--- config.mk ---
export PLATFORM = ihp-sg13g2
export DESIGN_NAME = ps2_key_events
export DESIGN_NICKNAME = d
export VERILOG_FILES = /design/src/rtl/ps2_pkg.sv /design/src/rtl/ps2_event_fifo.sv /design/src/rtl/ps2_key_events.sv
export SDC_FILE = /design/constraint.sdc
export NUM_CORES = 1
export LEC_CHECK = 0
export CAP_MARGIN = 5
export CORE_AREA = 25 25 201 204
export CTS_CLUSTER_DIAMETER = 60
export DETAILED_ROUTE_END_ITERATION = 10
export DIE_AREA = 0 0 226 229
export DONT_BUFFER_PORTS = 1
export PLACE_DENSITY = 0.5
export SYNTH_ARGS = -nofsm -noshare
export SYNTH_HDL_FRONTEND = slang
export SYNTH_HIERARCHICAL = 1
export SYNTH_SLANG_ARGS = --single-unit
--- constraint.sdc ---
create_clock -name clk -period 3.75 [get_ports clk]
set_input_delay 0.5625 -clock clk [delete_from_list [all_inputs] [get_ports clk]]
set_output_delay 0.5625 -clock clk [all_outputs]
set_load 0.01 [all_outputs]
--- src/rtl/ps2_pkg.sv ---
// Shared types and scancode constants for the PS/2 key event path.
package ps2_pkg;

  typedef struct packed {
    logic       ext;
    logic       rel;
    logic [7:0] code;
  } ps2_event_t;

  localparam int EV_W = $bits(ps2_event_t);

  localparam logic [7:0] PFX_BREAK = 8'hF0;
  localparam logic [7:0] PFX_EXT   = 8'hE0;

  localparam logic [7:0] SC_LSHIFT = 8'h12;
  localparam logic [7:0] SC_RSHIFT = 8'h59;
  localparam logic [7:0] SC_CTRL   = 8'h14;
  localparam logic [7:0] SC_ALT    = 8'h11;

  // A word ending in a prefix byte (or idle 0x00) is still mid-sequence.
  function automatic logic word_complete(input logic [7:0] last);
    return (last != PFX_BREAK) && (last != PFX_EXT) && (last != 8'h00);
  endfunction

  function automatic ps2_event_t decode_word(input logic [31:0] w);
    ps2_event_t ev;
    ev.code = w[7:0];
    ev.rel  = (w[15:8] == PFX_BREAK);
    ev.ext  = (w[15:8] == PFX_EXT) ||
              ((w[23:16] == PFX_EXT) && (w[15:8] == PFX_BREAK));
    return ev;
  endfunction

endpackage

--- src/rtl/ps2_event_fifo.sv ---
// Power-of-two circular event queue; a push into a full queue is taken only
// when a pop frees a slot on the same edge, otherwise it is reported as drop.
module ps2_event_fifo
  import ps2_pkg::*;
#(
  parameter int DEPTH = 8
) (
  input  logic                   clk,
  input  logic                   rst_n,
  input  logic                   push,
  input  ps2_event_t             push_data,
  input  logic                   pop,
  output ps2_event_t             head,
  output logic                   full,
  output logic                   empty,
  output logic                   drop,
  output logic [$clog2(DEPTH):0] count
);

  localparam int AW = $clog2(DEPTH);

  ps2_event_t    mem [DEPTH];
  logic [AW-1:0] wr_ptr;
  logic [AW-1:0] rd_ptr;
  logic [AW:0]   cnt;
  logic          do_push;
  logic          do_pop;

  assign empty   = (cnt == '0);
  assign full    = (cnt == (AW+1)'(DEPTH));
  assign do_pop  = pop && !empty;
  assign do_push = push && (!full || do_pop);
  assign drop    = push && full && !do_pop;
  assign head    = mem[rd_ptr];
  assign count   = cnt;

  always_ff @(posedge clk or negedge rst_n) begin
    if (!rst_n) begin
      wr_ptr <= '0;
      rd_ptr <= '0;
      cnt    <= '0;
    end else begin
      if (do_push) wr_ptr <= wr_ptr + 1'b1;
      if (do_pop)  rd_ptr <= rd_ptr + 1'b1;
      case ({do_push, do_pop})
        2'b10:   cnt <= cnt + 1'b1;
        2'b01:   cnt <= cnt - 1'b1;
        default: cnt <= cnt;
      endcase
    end
  end

  // Storage is left unreset; head is only meaningful while non-empty.
  always_ff @(posedge clk) begin
    if (do_push) mem[wr_ptr] <= push_data;
  end

endmodule

--- src/rtl/ps2_key_events.sv ---
// Turns the PS/2 scancode history word into queued make/break events and
// tracks live modifier state.
module ps2_key_events
  import ps2_pkg::*;
#(
  parameter int DEPTH = 8
) (
  input  logic                   clk,
  input  logic                   rst_n,
  input  logic [31:0]            kbd_word,
  output logic [EV_W-1:0]        ev_data,
  output logic                   ev_valid,
  input  logic                   ev_ready,
  output logic [$clog2(DEPTH):0] ev_count,
  output logic                   ovf,
  input  logic                   ovf_clr,
  output logic                   mod_shift,
  output logic                   mod_ctrl,
  output logic                   mod_alt
);

  logic [31:0] prev_q;
  logic        detect;
  ps2_event_t  ev_new;
  ps2_event_t  head;
  logic        empty;
  logic        full;
  logic        drop;
  logic        shift_q;
  logic        lctrl_q;
  logic        rctrl_q;
  logic        lalt_q;
  logic        ralt_q;

  assign detect = word_complete(kbd_word[7:0]) && (kbd_word != prev_q);
  assign ev_new = decode_word(kbd_word);

  ps2_event_fifo #(.DEPTH(DEPTH)) u_fifo (
    .clk       (clk),
    .rst_n     (rst_n),
    .push      (detect),
    .push_data (ev_new),
    .pop       (ev_ready),
    .head      (head),
    .full      (full),
    .empty     (empty),
    .drop      (drop),
    .count     (ev_count)
  );

  assign ev_data  = head;
  assign ev_valid = !empty;

  always_ff @(posedge clk or negedge rst_n) begin
    if (!rst_n) begin
      prev_q <= '0;
      ovf    <= 1'b0;
    end else begin
      prev_q <= kbd_word;
      if (drop)         ovf <= 1'b1;
      else if (ovf_clr) ovf <= 1'b0;
    end
  end

  // Modifiers follow every detected key, including events the queue dropped.
  always_ff @(posedge clk or negedge rst_n) begin
    if (!rst_n) begin
      shift_q <= 1'b0;
      lctrl_q <= 1'b0;
      rctrl_q <= 1'b0;
      lalt_q  <= 1'b0;
      ralt_q  <= 1'b0;
    end else if (detect) begin
      if (!ev_new.ext && (ev_new.code == SC_LSHIFT || ev_new.code == SC_RSHIFT))
        shift_q <= !ev_new.rel;
      if (ev_new.code == SC_CTRL) begin
        if (ev_new.ext) rctrl_q <= !ev_new.rel;
        else            lctrl_q <= !ev_new.rel;
      end
      if (ev_new.code == SC_ALT) begin
        if (ev_new.ext) ralt_q <= !ev_new.rel;
        else            lalt_q <= !ev_new.rel;
      end
    end
  end

  assign mod_shift = shift_q;
  assign mod_ctrl  = lctrl_q | rctrl_q;
  assign mod_alt   = lalt_q | ralt_q;

endmodule

==> results of run 1 <==
## flip-flops by register name, summed over array words and instances (netlist names)
signal         flops
lalt_q             1
lctrl_q            1
mod_shift          1
ovf                1
prev_q            32
ralt_q             1
rctrl_q            1
u_fifo/count       4
u_fifo/mem        80
u_fifo/rd_ptr      3
u_fifo/wr_ptr      3
## layout make-up
| class | count | area [um2] |
|---|---|---|
| sequential | 128 | 6270 |
| multi-input combinational | 245 | 4060 |
| fill | 1765 | 17900 |
| clock buffer | 49 | 1500 |
| tie | 80 | 581 |
| inverter | 11 | 59.9 |
| timing repair buffer | 19 | 138 |
## worst paths after layout
check                                      start                to  slack, ps  depth (start not counted)
worst max-delay path            u_fifo/rd_ptr[0]        ev_data[7]       1400                          4
min in group asynchronous                  rst_n               ovf        300                          0
worst min-delay path                kbd_word[21]        prev_q[21]        220                          0
max in group asynchronous                  rst_n           rctrl_q       3410                          0
worst max register to register        prev_q[31]  u_fifo/mem[2][6]       1690                          9
worst min register to register           rctrl_q           rctrl_q        310                          1
## cells in the final DEF (no fill, tap or decap), types with 8 or more instances in the layout
cell and count:
buf_1 19, buf_16 16, buf_8 33, dfrbpq_1 128, inv_1 11, mux2_1 97, mux4_1 20, nand2b_1 9
nand3_1 8, nand4_1 10, nor4_2 8, o21ai_1 11, tiehi 80, xnor2_1 36
## through the flow
step	power, mW	area, um2	setup slack, ps	instances	hold slack (ps)
floorplan	3.57	11300	1990	482	288
global placement	3.78	11100	1260	483	306
global route	5.74	12600	1240	532	184
finish	5.50	12600	1400	532	224
CTS	5.57	12600	1340	532	197
detailed placement	3.79	11100	1250	483	309
## power groups by stage
stage	registers (mW)	clock network [mW]	logic [mW]
after floorplan	2.54	0	1.03
after global placement	2.61	0	1.17
after detailed placement	2.62	0	1.17
after CTS	2.60	1.78	1.18
after global routing	2.64	1.86	1.25
final	2.60	1.76	1.14
## per-layer routing
metal / GRT usage / vias up / part of all wire
Metal5: 0 / - / 0
Metal4: 0 / 0 / 0.0011
Metal3: 0.0861 / 6 / 0.47
Metal2: 0.121 / 1590 / 0.53
Metal1: - / 1769 / -
## cells by family (layout without fill, tap and decap cells)
kind of cell | after synthesis | count (layout) | share of synthesized area
compound gates | 17 | 17 | 0.0158
buf+inv | 29 | 79 | 0.0338
flops | 128 | 128 | 0.586
xor+xnor | 37 | 37 | 0.0502
simple gates | 74 | 74 | 0.0775
other cells | 1 | 80 | 0.000679
mux | 117 | 117 | 0.236
## worst register-to-register path: stages, from the launching register on
cell and delay, ps:
dfrbpq_1 180, xnor2_1 120, nand4_1 70, nor4_2 60, a22oi_1 190, buf_1 200, nand2b_1 200, nor4_1 350
buf_1 350, mux2_1 230
==> impl_metrics.toml, run 1 <==
[timing]
drv_fanout = 1
tightest_slew_ps = 451
rsz0062_at_grt = "no"
max_freq_ghz = 0.426
slew_headroom = 0.820
tns_ps = 0
finalCritPeriodShare = 0.626
finalHoldViolations = 0
clock_skew_ps = 3.19
fin_crit_ps = 2350
setup_viol = 0
slew_violations = 0

[placement]
gp_congestion = 0.475
dp_hpwl_um = 13300
port_buffers = 0

[final_layout]
area_growth_pct = 17.9
final_core_utilization = 0.414
insertedDiodeCount = 0
drive_above_1_share = 0.117
nets = 570

[clock_network]
tritoncts = "done"
cts_sinks = 128
cts_setup_buffers = 0
clock_latency_ps = 370
h-tree-depth = 5
numCtsBuffers = 49
post_cts_resized = 0
clkTransAtPathRegs_ps = 20
clock-root-buffer = "buf_8"
cts_buffer_depth = 3
holdBufCountCts = 0

[die]
fp.dieH_um = 229
io-pin-count = 55
nWellTaps = 0
chipWidth_um = 226
core_mm2 = 0.0305
rows = 46
initial_core_util = 0.351
dieArea_mm2 = 0.0518

[worst_setup_path]
cp_top_family = "buffers and inverters"
cp_slowest_cell = "buf_1"
crit_chain = "buf_1 > buf_1 > mux4_1 > mux2_1"
cp.required_ps = 3190
cp.arrival_ps = 1780
cpMostUsedCell = "buf_1"
cp_max_fo = 8
crit_buf_inv = 2
crit_type = "flip-flop to output pin"
worst_setup_path_end_kind = "output pin"
crit_path_start_kind = "flip-flop"
slowest_delay_ps = 430

[logic_synthesis]
netlist_instances = 403
synth_top_area_frac = 0.586
synth_top_cell_by_area = "dfrbpq_1"
synthesis.area_mm2 = 0.0107
synth.area.top_cells = "dfrbpq_1 (59%), mux2_1 (16%), mux4_1 (7.1%)"
synth_cell_type_count = 37
synth_flop_cell = "dfrbpq_1"
ys_ff_latch = 128
synth.cells.most_frequent = "dfrbpq_1 (128), mux2_1 (97), xnor2_1 (36)"
avgSynthCellArea_um2 = 26.5
yosysMostFrequentCell = "dfrbpq_1"
synth-warning-count = 4
ys_seq_area_frac = 0.586

[detailed_routing]
wl_metal2_um = 10100
drt-pass1-iter-count = 4
metal4_length_um = 21
metal3_length_um = 8790
drt_iter0_markers = 108
via_per_inst = 6.33
vias = 3365
drcViolationCount = 0
routedWlPerCell_um = 35.5
drt_wl_total_um = 18900
antenna_left = 0

[global_route]
grt_max_degree = 49
overflow = 0
gr-usage-all-layers = 0.0508
antenna_found_initial = 0
grt_pass1_wl_um = 28800
grt_pass1_vias = 3854

[power_and_ir_drop]
p_leak_nw = 1210
peakVddDrop_mv = 2.56
p_seq_frac = 0.472
internal-power_mw = 4.39
p_sw_mw = 1.12
powerDensity_mw_per_mm2 = 436
clkPwrFrac = 0.320
swShare = 0.203
comb_power_share = 0.208

[min_path]
hp-class = "primary input to flip-flop"

[status]
failed_checks = "max-fanout violations"
status = "complete, but fails checks"

[job]
max_cap_viol_count = 0
Note: power is estimated with default switching activity, not from simulation.
==> inputs of run 2 (changes only) <==
Settings changed: PLACE_DENSITY 0.5 to 0.52.
Clock period 3.75 ns to 2.1 ns, I/O delays scaled along.
==> impl_metrics.toml, run 2 (synthesis gave the netlist of run 1 again) <==
[timing]
setup_viol = 0
fin_crit_ps = 1790
max_freq_ghz = 0.560
drv_fanout = 1
tightest_slew_ps = 413
layout_setup_ws_ps = 315
slew_headroom = 0.835
tns_ps = 0
finalHoldViolations = 0
clock_skew_ps = 5.16
slew_violations = 0
finalCritPeriodShare = 0.850
rsz0062_at_grt = "no"

[final_layout]
stdcell_count = 569
final_common_cell = "dfrbpq_1"
largest_reg_flops = 80
largest-register = "u_fifo/mem"
drive_above_1_share = 0.121
insertedDiodeCount = 0
area_growth_pct = 23.3
layout_common_cells = "dfrbpq_1 (128), mux2_1 (97), tiehi (80)"
nets = 607

[clock_network]
clock-root-buffer = "buf_8"
tritoncts = "done"
post_cts_resized = 0
numCtsBuffers = 49
cts_buffer_depth = 3
h-tree-depth = 5
holdBufCountCts = 32
clkTransAtPathRegs_ps = 20
cts_setup_buffers = 0
clock_latency_ps = 370
cts_sinks = 128

[power_and_ir_drop]
comb_power_share = 0.211
peakVddDrop_mv = 4.75
clkPwrFrac = 0.318
p_seq_frac = 0.471
total_power_mw = 9.89
p_sw_mw = 2.01
swShare = 0.203
powerDensity_mw_per_mm2 = 750
p_leak_nw = 1180
internal-power_mw = 7.88

[die]
initial_core_util = 0.351
chipWidth_um = 226
dieArea_mm2 = 0.0518
io-pin-count = 55
core_mm2 = 0.0305
rows = 46
nWellTaps = 0
fp.dieH_um = 229

[detailed_routing]
wl_metal2_um = 10600
drt_iter0_markers = 121
routedWlPerCell_um = 34.6
drt_wl_total_um = 19700
vias = 3461
drt-pass1-iter-count = 4
top_layer = "Metal4"
drcViolationCount = 0
antenna_left = 0
metal3_length_um = 8940
metal4_length_um = 109
via_per_inst = 6.08

[placement]
port_buffers = 0
place_inst = 488
dp_hpwl_um = 13200
gp_congestion = 0.480
preCtsSetupSlack_ps = 223

[global_route]
overflow = 0
grt_max_degree = 49
grt_pass1_vias = 3928
grt_pass1_wl_um = 30000
gr-usage-all-layers = 0.0534
antenna_found_initial = 0

[worst_setup_path]
slowest_delay_ps = 340
cp_top_family = "multiplexers"
crit_type = "flip-flop to output pin"
cp.arrival_ps = 1470
worst_setup_path_end_kind = "output pin"
crit_buf_inv = 1
crit_chain = "buf_2 > mux4_1 > mux2_1"
cp_max_fo = 8
cp.required_ps = 1780
crit_path_start_kind = "flip-flop"
cp_slowest_cell = "dfrbpq_1"

[min_path]
hp-class = "primary input to async pin"

[status]
failed_checks = "max-fanout violations"
status = "complete, but fails checks"

[job]
max_cap_viol_count = 0
[run 2: power by group through the flow]
stage	registers (mW)	logic, mW	clock network [mW]
final	4.66	2.09	3.14
after global placement	4.67	2.09	0
after floorplan	4.53	1.83	0
after detailed placement	4.69	2.09	0
after CTS	4.67	2.15	3.18
after global routing	4.73	2.28	3.31
[run 2: worst paths after layout]
kind                                   from                to  slack, ps  cells after the start
setup / recovery           u_fifo/rd_ptr[0]        ev_data[8]        310                      3
hold / removal                        rst_n   u_fifo/count[3]         50                      0
setup reg to reg                 prev_q[10]  u_fifo/mem[6][7]        400                      8
hold reg to reg            u_fifo/mem[5][6]  u_fifo/mem[5][6]        310                      1
max in group asynchronous             rst_n           lctrl_q       2010                      0
min in group clk                kbd_word[2]  u_fifo/mem[1][2]         80                      1
[run 2: area by class of cell]
cell class              instances  area [um2]
clock buffers                  49        1500
fillers                      1735       17300
inverters                      11        59.9
multi-input cells             245        4060
flip-flops and latches        128        6270
tie cells                      80         581
repair buffers                 56         720
[run 2: stage by stage]
stage / util / area [um2] / hold slack [ps]
floorplan: - / 11300 / 288
global placement: 0.367 / 11200 / 307
global route: 0.433 / 13200 / 35.6
finish: 0.433 / 13200 / 48.6
CTS: 0.433 / 13200 / 50.8
detailed placement: 0.367 / 11200 / 310
[run 2: worst register-to-register path, stage delays in order, from the launching register on]
cell and delay [ps]:
dfrbpq_1 180, xnor2_1 90, nand4_1 170, nor4_2 220, a22oi_1 180, nand2b_1 190
or4_2 170, buf_2 180, mux2_1 200
[run 2: metal layers]
metal | track usage | vias up
Metal4 | 0 | 0
Metal5 | 0 | -
Metal2 | 0.132 | 1599
Metal1 | - | 1844
Metal3 | 0.0866 | 18
